==> config.mk <==
export PLATFORM = ihp-sg13g2
export DESIGN_NAME = sar_search
export DESIGN_NICKNAME = d
export VERILOG_FILES = /design/src/rtl/sar_search.sv
export SDC_FILE = /design/constraint.sdc
export NUM_CORES = 1
export LEC_CHECK = 0
export ABC_AREA = 1
export BUFFER_PORTS_ARGS = -buffer_cell sg13g2_buf_4
export CAP_MARGIN = 20
export CORE_UTILIZATION = 50
export CTS_CLUSTER_DIAMETER = 150
export DETAILED_ROUTE_END_ITERATION = 10
export PLACE_DENSITY = 0.84
export SLEW_MARGIN = 30
export SYNTH_ARGS = -nofsm -noshare
export SYNTH_HDL_FRONTEND = slang
export SYNTH_SLANG_ARGS = --single-unit
==> constraint.sdc <==
create_clock -name clk -period 2.7 [get_ports clk]
set_clock_uncertainty 0.1 [all_clocks]
set_input_delay 0 -clock clk [delete_from_list [all_inputs] [get_ports clk]]
set_output_delay 0 -clock clk [all_outputs]
set_load 0.01 [all_outputs]
==> src/rtl/sar_search.sv <==
// Successive-approximation search controller.
// Presents probe operands to an external comparator, consumes the eq/gte flags
// that come back and converges on the comparator's unknown target value.
// Signed searches run in offset-binary: the search itself is unsigned and the
// MSB of every probe and of the final result is flipped on the way out.
module sar_search #(
    parameter int WIDTH = 8
) (
    input  logic             clk,
    input  logic             rst,
    input  logic             start,
    input  logic             signed_cmp,
    output logic [WIDTH-1:0] probe,
    output logic             probe_valid,
    input  logic             cmp_valid,
    input  logic             cmp_eq,
    input  logic             cmp_gte,
    output logic             busy,
    output logic             done,
    output logic [WIDTH-1:0] result,
    output logic             hit_eq
);

    typedef enum logic {
        IDLE   = 1'b0,
        SEARCH = 1'b1
    } state_t;

    localparam logic [WIDTH-1:0] MSB = {1'b1, {(WIDTH-1){1'b0}}};

    state_t           state_reg;
    logic [WIDTH-1:0] acc_reg;
    logic [WIDTH-1:0] mask_reg;
    logic             mode_reg;
    logic [WIDTH-1:0] probe_reg;
    logic             probe_valid_reg;
    logic             busy_reg;
    logic             done_reg;
    logic [WIDTH-1:0] result_reg;
    logic             hit_eq_reg;

    logic [WIDTH-1:0] flip;
    logic [WIDTH-1:0] acc_next;
    logic [WIDTH-1:0] mask_next;
    logic [WIDTH-1:0] probe_next;

    // Outcome of the current compare: keep or drop the trial bit, then form the next probe.
    always_comb begin
        flip       = mode_reg ? MSB : '0;
        acc_next   = cmp_gte ? (acc_reg | mask_reg) : acc_reg;
        mask_next  = mask_reg >> 1;
        probe_next = (acc_next | mask_next) ^ flip;
    end

    // Search FSM; every output is registered so the probe only moves on a compare.
    always_ff @(posedge clk) begin
        if (rst) begin
            state_reg       <= IDLE;
            acc_reg         <= '0;
            mask_reg        <= '0;
            mode_reg        <= 1'b0;
            probe_reg       <= '0;
            probe_valid_reg <= 1'b0;
            busy_reg        <= 1'b0;
            done_reg        <= 1'b0;
            result_reg      <= '0;
            hit_eq_reg      <= 1'b0;
        end else begin
            done_reg <= 1'b0;
            case (state_reg)
                IDLE: begin
                    if (start) begin
                        mode_reg        <= signed_cmp;
                        acc_reg         <= '0;
                        mask_reg        <= MSB;
                        result_reg      <= '0;
                        hit_eq_reg      <= 1'b0;
                        // First trial is the MSB alone; in signed mode that is zero.
                        probe_reg       <= signed_cmp ? '0 : MSB;
                        probe_valid_reg <= 1'b1;
                        busy_reg        <= 1'b1;
                        state_reg       <= SEARCH;
                    end
                end
                SEARCH: begin
                    if (cmp_valid) begin
                        if (cmp_eq) begin
                            // Exact hit: stop early with the probe itself as the answer.
                            result_reg      <= probe_reg;
                            hit_eq_reg      <= 1'b1;
                            done_reg        <= 1'b1;
                            probe_reg       <= '0;
                            probe_valid_reg <= 1'b0;
                            busy_reg        <= 1'b0;
                            state_reg       <= IDLE;
                        end else if (mask_reg[0]) begin
                            // Last bit resolved: the accumulator is the target in offset form.
                            acc_reg         <= acc_next;
                            result_reg      <= acc_next ^ flip;
                            hit_eq_reg      <= 1'b0;
                            done_reg        <= 1'b1;
                            probe_reg       <= '0;
                            probe_valid_reg <= 1'b0;
                            busy_reg        <= 1'b0;
                            state_reg       <= IDLE;
                        end else begin
                            acc_reg   <= acc_next;
                            mask_reg  <= mask_next;
                            probe_reg <= probe_next;
                        end
                    end
                end
                default: state_reg <= IDLE;
            endcase
        end
    end

    assign probe       = probe_reg;
    assign probe_valid = probe_valid_reg;
    assign busy        = busy_reg;
    assign done        = done_reg;
    assign result      = result_reg;
    assign hit_eq      = hit_eq_reg;

endmodule

==> flow_summary_export.csv, run 1 <==
group,metric,value,unit
clock_tree,clkLatencyLatePin,230,ps
synth,synth_cell_types,20,
layout,fin_nets,301,
layout,drive_above_1_share,16.3,%
synth,yosys_warnings,1,
routing,wl_per_cell,21.0,um
routing,dr.pass1.iters,4,
critical_path,worst_ep_required_time,2710,ps
grt,antenna_found_initial,0,
sta,min_period_over_period,57.5,%
sta,slew_viol_final,0,
clock_tree,cts_max_path_buffers,2,
grt,grt_max_degree,9,
synth,yosysSeqAreaShare,55.6,%
critical_path,crit_buf_inv,3,
placed_design,routabilityCongestion,0.471,
sta,drv_fanout,0,
floorplan,core_area,6060,sq um
critical_path,critPathMaxStageDelay,390,ps
grt,grt_pass1_wl,10.3,mm
floorplan,start_util,53.8,%
layout,diodes,0,
routing,remaining_drc_errors,0,
clock_tree,numCtsBuffers,9,
critical_path,cp_slowest_cell,"dlygate4sd3_1",
critical_path,critPathTopFamily,"buffers and inverters",
critical_path,crit_chain,"inv_8 > nand2_2 > o21ai_1 > dlygate4sd3_1 > a21oi_1 > dlygate4sd3_1",
hold_path,min_path_cells,5,
sta,rsz0062_at_grt,"false",
synth,synth_area_leader_cell,"dfrbpq_1",
critical_path,ff2ff_path_depth,6,
routing,via_per_inst,5.44,
synth,synth_area_leaders,"dfrbpq_1 (56%), a21oi_1 (13%), nand2_1 (9.8%)",
sta,slew_headroom,89.3,%
power,ir_drop,0.00217,V
synth,ys_ff_latch,37,
floorplan,dieHeight,116,um
critical_path,crit_arrival,1560,ps
critical_path,cp.depth,6,
routing,vias,1604,
floorplan,taps,0,
clock_tree,cts.repair.resized,0,
critical_path,critPathMaxFanout,7,
critical_path,end_kind,"register",
sta,finalSetupViolations,0,
grt,first_global_vias,1668,
floorplan,die_area,13400,sq um
hold_path,hold_path.class,"in2reg",
clock_tree,htree_levels,3,
placed_design,port_buffers,26,
run,maxCapViolCount,0,
power,total_power,1130,uW
critical_path,cpMostUsedCell,"dlygate4sd3_1",
clock_tree,tritoncts,"done",
synth,yosys-top-cells-count,"a21oi_1 (47), nand2_1 (44), dfrbpq_1 (37)",
grt,overflow,0,
critical_path,start_kind,"register",
routing,routed_wirelength,6.20,mm
synth,syn_area,3260,sq um
sta,min_period,1550,ps
synth,netlist_instances,209,
layout,area_growth,28.7,%
power,p_leak,0.136,uW
power,power_density,270,nW/um^2
routing,ant_nets,0,
sta,tightest_slew,267,ps
synth,synth_most_common_cell,"a21oi_1",
floorplan,die_x,116,um
clock_tree,clk_pin_slew,40,ps
run_status,status,"finished, final reports clean",
routing,drt_iter0_drc,130,
clock_tree,cts_root_buf,"buf_4",
critical_path,crit_type,"reg2reg",
synth,synth_top_area_share,55.6,%
floorplan,std_cell_rows,20,
synth,synth_flop_cell,"dfrbpq_1",
synth,syn_avg_cell_area,15.6,sq um
placed_design,dp_hpwl,4.75,mm
sta,final.setup.tns,0,ps
grt,grt_usage,6.96,%
floorplan,ios,27,
sta,max_freq,644,MHz
clock_tree,cts_sinks,37,
sta,hold_viol_final,0,
## cell usage in the layout (no fill, tap or decap), drive strengths merged
cell / synthesis / final
dfrbpq: 37 / 37
dlygate4sd3: 0 / 9
a22oi: 2 / 2
nand2: 50 / 50
nand2b: 4 / 4
o21ai: 17 / 17
inv: 15 / 18
a21o: 1 / 1
nand3: 7 / 7
nor2: 18 / 18
nor2b: 3 / 3
tiehi: 1 / 37
buf: 6 / 44
a21oi: 47 / 47
nor3: 1 / 1
## where the power goes
group	internal (uW)	switching, uW
Clock	125	121
Sequential	768	13.9
Combinational	41.8	64.3
## timing repair
| action | CTS | global route |
|---|---|---|
| setup buffers | 0 | 0 |
| endpoints found under the setup margin | 0 | 0 |
| endpoints found under the hold margin | 17 | 0 |
| hold buffers | 9 | 0 |
## metrics by stage
step           instances  hold slack [ps]  setup WS, ps  area [sq um]  util [%]
5_1_grt              295             28.0          1060          4190      69.2
2_1_floorplan        245             12.3          1690          3520         -
3_5_place_dp         274              114          1500          3900      64.4
6_report             295             27.1          1150          4190      69.2
3_3_place_gp         274              113          1530          3900      64.4
4_1_cts              295             18.1          1160          4190      69.2
## layout make-up
| class | count | area [sq um] |
|---|---|---|
| fillers | 311 | 1870 |
| flip-flops and latches | 37 | 1810 |
| multi-input cells | 150 | 1280 |
| repair buffers | 44 | 590 |
| tie cells | 37 | 269 |
| clock buffers | 9 | 131 |
| inverters | 15 | 99.8 |
| clock inverters | 3 | 16.3 |
## routing by layer
| layer | global-route usage [%] | vias to the layer above | wire length (um) | part of all wire [%] |
|---|---|---|---|---|
| Metal2 | 18.5 | 701 | 3310 | 53 |
| Metal4 | 0.210 | 0 | 250 | 4.0 |
| Metal1 | - | 856 | - | - |
| Metal5 | 0 | - | 0 | 0 |
| Metal3 | 10.2 | 47 | 2630 | 42 |
## cells by family (layout without fill, tap and decap cells)
kind of cell           Yosys count  after routing  share of synthesized area, %
and+or+nand+nor                 83             83                          20.3
other                            1             37                         0.223
AOI/OAI and AO/OA               67             67                          18.9
buffers and inverters           21             71                          4.96
DFF                             37             37                          55.6
## path summary, 6_finish.rpt
kind | from | endpoint | slack, ps
max | state_reg | mode_reg | 1150
max reg2reg | state_reg | mode_reg | 1150
min | cmp_gte | acc_reg[0] | 30
min reg2reg | result[3] | result[3] | 220
## worst min-delay path, cell delays in order
cell     delay (ps)
buf_4            80
a21oi_1          80
nor2_1           50
nand2_1          50
a21oi_1          60
Power figures use the tool's default switching activity.
==> run 2: changes to the inputs <==
--- a/config.mk
+++ b/config.mk
@@ -5,7 +5,7 @@
 export SDC_FILE = /design/constraint.sdc
 export NUM_CORES = 1
 export LEC_CHECK = 0
-export ABC_AREA = 1
+export ABC_AREA = 0
 export BUFFER_PORTS_ARGS = -buffer_cell sg13g2_buf_4
 export CAP_MARGIN = 20
 export CORE_UTILIZATION = 50
==> constraint.sdc (replaced) <==
create_clock -name clk -period 1.5 [get_ports clk]
set_clock_uncertainty 0.1 [all_clocks]
set_input_delay 0 -clock clk [delete_from_list [all_inputs] [get_ports clk]]
set_output_delay 0 -clock clk [all_outputs]
set_load 0.01 [all_outputs]
==> flow_summary_export.csv, run 2 <==
group,metric,value,unit
sta,rsz0062_at_grt,"false",
layout,fin_nets,272,
run_status,status,"finished, final reports clean",
sta,slew_viol_final,0,
run,maxCapViolCount,0,
synth,yosys-top-cells-count,"a21oi_1 (37), dfrbpq_1 (37), nand2_1 (29)",
clock_tree,clkLatencyLatePin,220,ps
routing,via_per_inst,5.64,
critical_path,cp_slowest_cell,"nand3_1",
sta,drv_fanout,0,
placed_design,routabilityCongestion,0.448,
layout,area_growth,25.3,%
synth,synth_area_leaders,"dfrbpq_1 (57%), a21oi_1 (11%), nand2_1 (6.6%)",
clock_tree,numCtsBuffers,9,
clock_tree,cts_max_path_buffers,2,
routing,routed_wirelength,5.79,mm
layout,fillCellCount,301,
critical_path,crit_arrival,1220,ps
routing,vias,1500,
placed_design,dp_hpwl,4.48,mm
grt,antenna_found_initial,0,
clock_tree,cts_root_buf,"buf_4",
clock_tree,htree_levels,3,
layout,design_area,4010,sq um
synth,synth_top_area_share,56.7,%
critical_path,ff2ff_path_depth,5,
power,p_int,1620,uW
power,sw_frac_of_total,15.7,%
placed_design,placed_area,3780,sq um
synth,yosys_warnings,1,
critical_path,worstReg2RegStart,"state_reg",
routing,drt_iter0_drc,94,
sta,tightest_slew,323,ps
routing,wl_per_cell,21.8,um
critical_path,start_kind,"register",
clock_tree,cts_setup_buffers,0,
grt,grt_usage,6.61,%
synth,synth_flop_cell,"dfrbpq_1",
power,ir_drop,0.00430,V
critical_path,critPathMaxFanout,8,
sta,holdWs,11.7,ps
hold_path,hold_path.class,"in2reg",
power,p_switching,301,uW
critical_path,cpMostUsedCell,"nand3_1",
floorplan,die_area,13200,sq um
synth,syn_area,3200,sq um
synth,syn_avg_cell_area,17.1,sq um
critical_path,crit_type,"reg2reg",
sta,finalSetupViolations,0,
placed_design,port_buffers,26,
synth,netlist_instances,187,
layout,final_cell_mix,"a21oi_1 (37), dfrbpq_1 (37), tiehi (37), buf_4 (35), nand2_1 (29)",
sta,min_period,1220,ps
synth,synth_area_leader_cell,"dfrbpq_1",
critical_path,crit_chain,"nor2b_2 > buf_1 > nand3_1 > nand3_1 > a21oi_1",
sta,slew_headroom,87.1,%
critical_path,worst_ep_required_time,1500,ps
layout,diodes,0,
power,combPwrFrac,6.0,%
clock_tree,cts_sinks,37,
sta,min_period_over_period,81.3,%
clock_tree,tritoncts,"done",
critical_path,critPathMaxStageDelay,280,ps
floorplan,core_area,6020,sq um
power,power_density,479,nW/um^2
power,power_frac_seq,70.7,%
sta,max_freq,820,MHz
routing,remaining_drc_errors,0,
sta,hold_viol_final,0,
critical_path,startpoint,"state_reg",
grt,grt_pass1_wl,9.57,mm
floorplan,die_x,115,um
layout,drive_above_1_share,15.0,%
floorplan,dieHeight,115,um
floorplan,taps,0,
critical_path,critPathCapture,"mask_reg[6]",
power,p_leak,0.146,uW
routing,ant_nets,0,
floorplan,std_cell_rows,20,
clock_tree,cts.repair.resized,0,
floorplan,ios,27,
grt,first_global_vias,1583,
routing,dr.pass1.iters,4,
grt,grt_max_degree,9,
critical_path,end_kind,"register",
sta,final.setup.tns,0,ps
critical_path,regToRegSetupSlack,280,ps
critical_path,r2r_end,"mask_reg[6]",
synth,yosysSeqAreaShare,56.7,%
floorplan,start_util,53.1,%
synth,ys_ff_latch,37,
synth,synth_cell_types,25,
grt,overflow,0,
clock_tree,clk_pin_slew,40,ps
power,p_clk_share,23.3,%
-- run 2: metal layers --
layer / track usage (%) / up-vias / wire [um]
Metal1: - / 804 / -
Metal5: 0 / - / 0
Metal4: 0 / 0 / 27
Metal2: 16.5 / 688 / 3150
Metal3: 10.7 / 8 / 2610
-- run 2: cells by family (layout without fill, tap and decap cells) --
kind of cell	after synthesis	after routing	synth area share (%)
buffers and inverters	16	59	5.28
other	1	37	0.227
XOR/XNOR	1	1	0.454
flip-flops	37	37	56.7
AND/OR/NAND/NOR	70	70	18.3
AO/OA/AOI/OAI	62	62	19.1
-- run 2: timing repair --
action | 4_1_cts | 5_1_grt
endpoints found under the hold margin | 19 | 0
endpoints found under the setup margin | 0 | 0
hold buffers | 5 | 0
-- run 2: worst max-delay path: cells and delay by family (launching register included) --
family | cells | cell delay [ps]
AO/OA/AOI/OAI | 1 | 80
buffers and inverters | 1 | 160
flip-flops | 1 | 240
AND/OR/NAND/NOR | 3 | 520
-- run 2: worst min-delay path by stage --
stage / cells after the start / slack [ps] / to / startpoint
after CTS: 4 / 0.9 / probe[2] / cmp_valid
after global routing: 4 / 6 / probe[2] / cmp_valid
after floorplan: 2 / 10 / state_reg / start
after detailed placement: 2 / 60 / result[7] / rst
final: 4 / 10 / probe[2] / cmp_valid
after global placement: 2 / 60 / result[7] / rst
-- run 2: power groups by stage --
stage | combinational, uW | sequential (uW) | clock (uW)
floorplan | 69.9 | 1370 | 0
detailed placement | 105 | 1370 | 0
global route | 129 | 1360 | 498
CTS | 113 | 1360 | 458
finish | 116 | 1360 | 447
global placement | 103 | 1370 | 0
-- run 2: layout make-up --
class                           count  area (sq um)  share of cell area (%)
Tie cell                           37           269                    6.70
Multi-Input combinational cell    133          1210                    30.2
Timing Repair Buffer               43           546                    13.6
Clock buffer                        9           131                    3.26
Sequential cell                    37          1810                    45.2
Inverter                            4          23.6                   0.589
Clock inverter                      3          16.3                   0.408
-- run 2: stage by stage --
stage | power [uW] | instances | utilization, % | worst slack (ps)
2_1_floorplan | 1440 | 223 | - | 455
3_3_place_gp | 1480 | 249 | 62.7 | 357
3_5_place_dp | 1480 | 249 | 62.7 | 311
4_1_cts | 1930 | 266 | 66.5 | 294
5_1_grt | 1980 | 266 | 66.5 | 179
6_report | 1920 | 266 | 66.5 | 280
==> run 3: changes to the inputs <==
--- a/config.mk
+++ b/config.mk
@@ -11,7 +11,7 @@
 export CORE_UTILIZATION = 50
 export CTS_CLUSTER_DIAMETER = 150
 export DETAILED_ROUTE_END_ITERATION = 10
-export PLACE_DENSITY = 0.84
+export PLACE_DENSITY = 0.87
 export SLEW_MARGIN = 30
 export SYNTH_ARGS = -nofsm -noshare
 export SYNTH_HDL_FRONTEND = slang
==> constraint.sdc (replaced) <==
create_clock -name clk -period 1.1 [get_ports clk]
set_clock_uncertainty 0.1 [all_clocks]
set_input_delay 0 -clock clk [delete_from_list [all_inputs] [get_ports clk]]
set_output_delay 0 -clock clk [all_outputs]
set_load 0.01 [all_outputs]
==> flow_summary_export.csv, run 3 (synthesis results as in run 2) <==
group,metric,value,unit
grt,antenna_found_initial,0,
clock_tree,clkLatencyLatePin,230,ps
layout,area_growth,29.7,%
power,power_density,640,nW/um^2
layout,final_common_cell,"tiehi",
sta,finalSetupViolations,0,
sta,rsz0062_at_grt,"false",
placed_design,placed_area,3870,sq um
routing,dr.pass1.iters,4,
sta,hold_viol_final,0,
clock_tree,tritoncts,"done",
routing,drt_iter0_drc,155,
layout,drive_above_1_share,18.1,%
critical_path,critPathMaxFanout,7,
routing,via_per_inst,5.90,
floorplan,die_area,13200,sq um
grt,grt_max_degree,9,
critical_path,end_kind,"register",
sta,tightest_slew,198,ps
placed_design,routabilityCongestion,0.454,
floorplan,taps,0,
critical_path,crit_type,"reg2reg",
placed_design,port_buffers,26,
clock_tree,cts_root_buf,"buf_4",
grt,grt_usage,7.54,%
power,total_power,2650,uW
clock_tree,cts_max_path_buffers,2,
layout,finalCoreUtilization,68.8,%
grt,first_global_vias,1641,
placed_design,dp_hpwl,4.75,mm
critical_path,start_kind,"register",
power,combPwrFrac,6.8,%
floorplan,core_area,6020,sq um
layout,instances_no_fill,277,
sta,min_period,1040,ps
sta,slew_headroom,92.1,%
routing,remaining_drc_errors,0,
sta,max_freq,961,MHz
floorplan,start_util,53.1,%
run,maxCapViolCount,0,
clock_tree,htree_levels,3,
hold_path,hold_path.class,"reg2reg",
routing,ant_nets,0,
hold_path,min_from,"acc_reg[5]",
floorplan,dieHeight,115,um
power,sw_frac_of_total,16.2,%
routing,wl_per_cell,23.4,um
floorplan,std_cell_rows,20,
routing,vias,1635,
grt,grt_pass1_wl,10.7,mm
layout,final_cell_mix,"tiehi (37), dfrbpq_1 (36), buf_4 (36), a21oi_1 (35), nand2_1 (28)",
routing,routed_wirelength,6.48,mm
sta,final.setup.tns,0,ps
layout,diodes,0,
layout,design_area,4150,sq um
power,ir_drop,0.00366,V
clock_tree,numCtsBuffers,9,
clock_tree,clk_pin_slew,40,ps
power,p_switching,431,uW
floorplan,die_x,115,um
power,p_clk_share,23.3,%
power,power_frac_seq,69.9,%
critical_path,regToRegSetupSlack,60,ps
sta,drv_fanout,0,
critical_path,worstReg2RegStart,"state_reg",
floorplan,ios,27,
power,p_leak,0.144,uW
critical_path,worst_ep_required_time,1100,ps
critical_path,crit_arrival,1040,ps
layout,fin_nets,283,
critical_path,startpoint,"state_reg",
sta,slew_viol_final,0,
run_status,status,"finished, final reports clean",
sta,min_period_over_period,94.6,%
placed_design,dp.cells,258,
power,p_int,2220,uW
clock_tree,cts_sinks,37,
grt,overflow,0,
## run 3: cell count changes in the layout (fill, tap and decap cells not counted), sizes merged
cell	before	now
buf	47	57
dlygate4sd3	5	6
## run 3: area by class of cell
class	instances	area [sq um]
fill	274	1880
sequential	37	1810
multi-input combinational	133	1230
timing repair buffer	54	664
tie	37	269
clock buffer	9	131
inverter	4	23.6
clock inverter	3	16.3
## run 3: final timing paths
check                end  depth (start not counted)
max reg2reg  mask_reg[6]                          5
min reg2reg   acc_reg[5]                          2
max          mask_reg[6]                          5
min           acc_reg[5]                          2
## run 3: timing repair
item / in CTS / in global routing
pin swaps: 0 / 0
resized for setup: 0 / 7
cloned: 0 / 0
endpoints found under the setup margin: 1 / 24
setup buffers: 1 / 0
hold buffers: 6 / 0
endpoints found under the hold margin: 25 / 0
## run 3: metrics by stage
step | setup WS (ps) | hold WS (ps)
6_report | 59.5 | 204
3_3_place_gp | 78.6 | 64.4
3_5_place_dp | 1.07 | 66.8
4_1_cts | 10.8 | 195
5_1_grt | 6.81 | 207
2_1_floorplan | 55.1 | 14.4
## run 3: power by group through the flow
stage          clock [uW]  sequential (uW)  combinational (uW)
4_1_cts               628             1850                 170
2_1_floorplan           0             1870                95.3
5_1_grt               682             1850                 199
3_5_place_dp            0             1870                 154
6_report              619             1850                 180
3_3_place_gp            0             1870                 151
## run 3: layer usage
layer	wire (um)	track usage, %	share of wire, %
Metal5	1	0	0.015
Metal4	266	0	4.1
Metal3	2670	10.5	41
Metal2	3540	20.9	55
## run 3: critical path: stages (launching register included)
cell      delay (ps)
dfrbpq_2         220
nor2b_2          120
and3_2           180
buf_8             90
nand3_1          110
a21oi_2           90
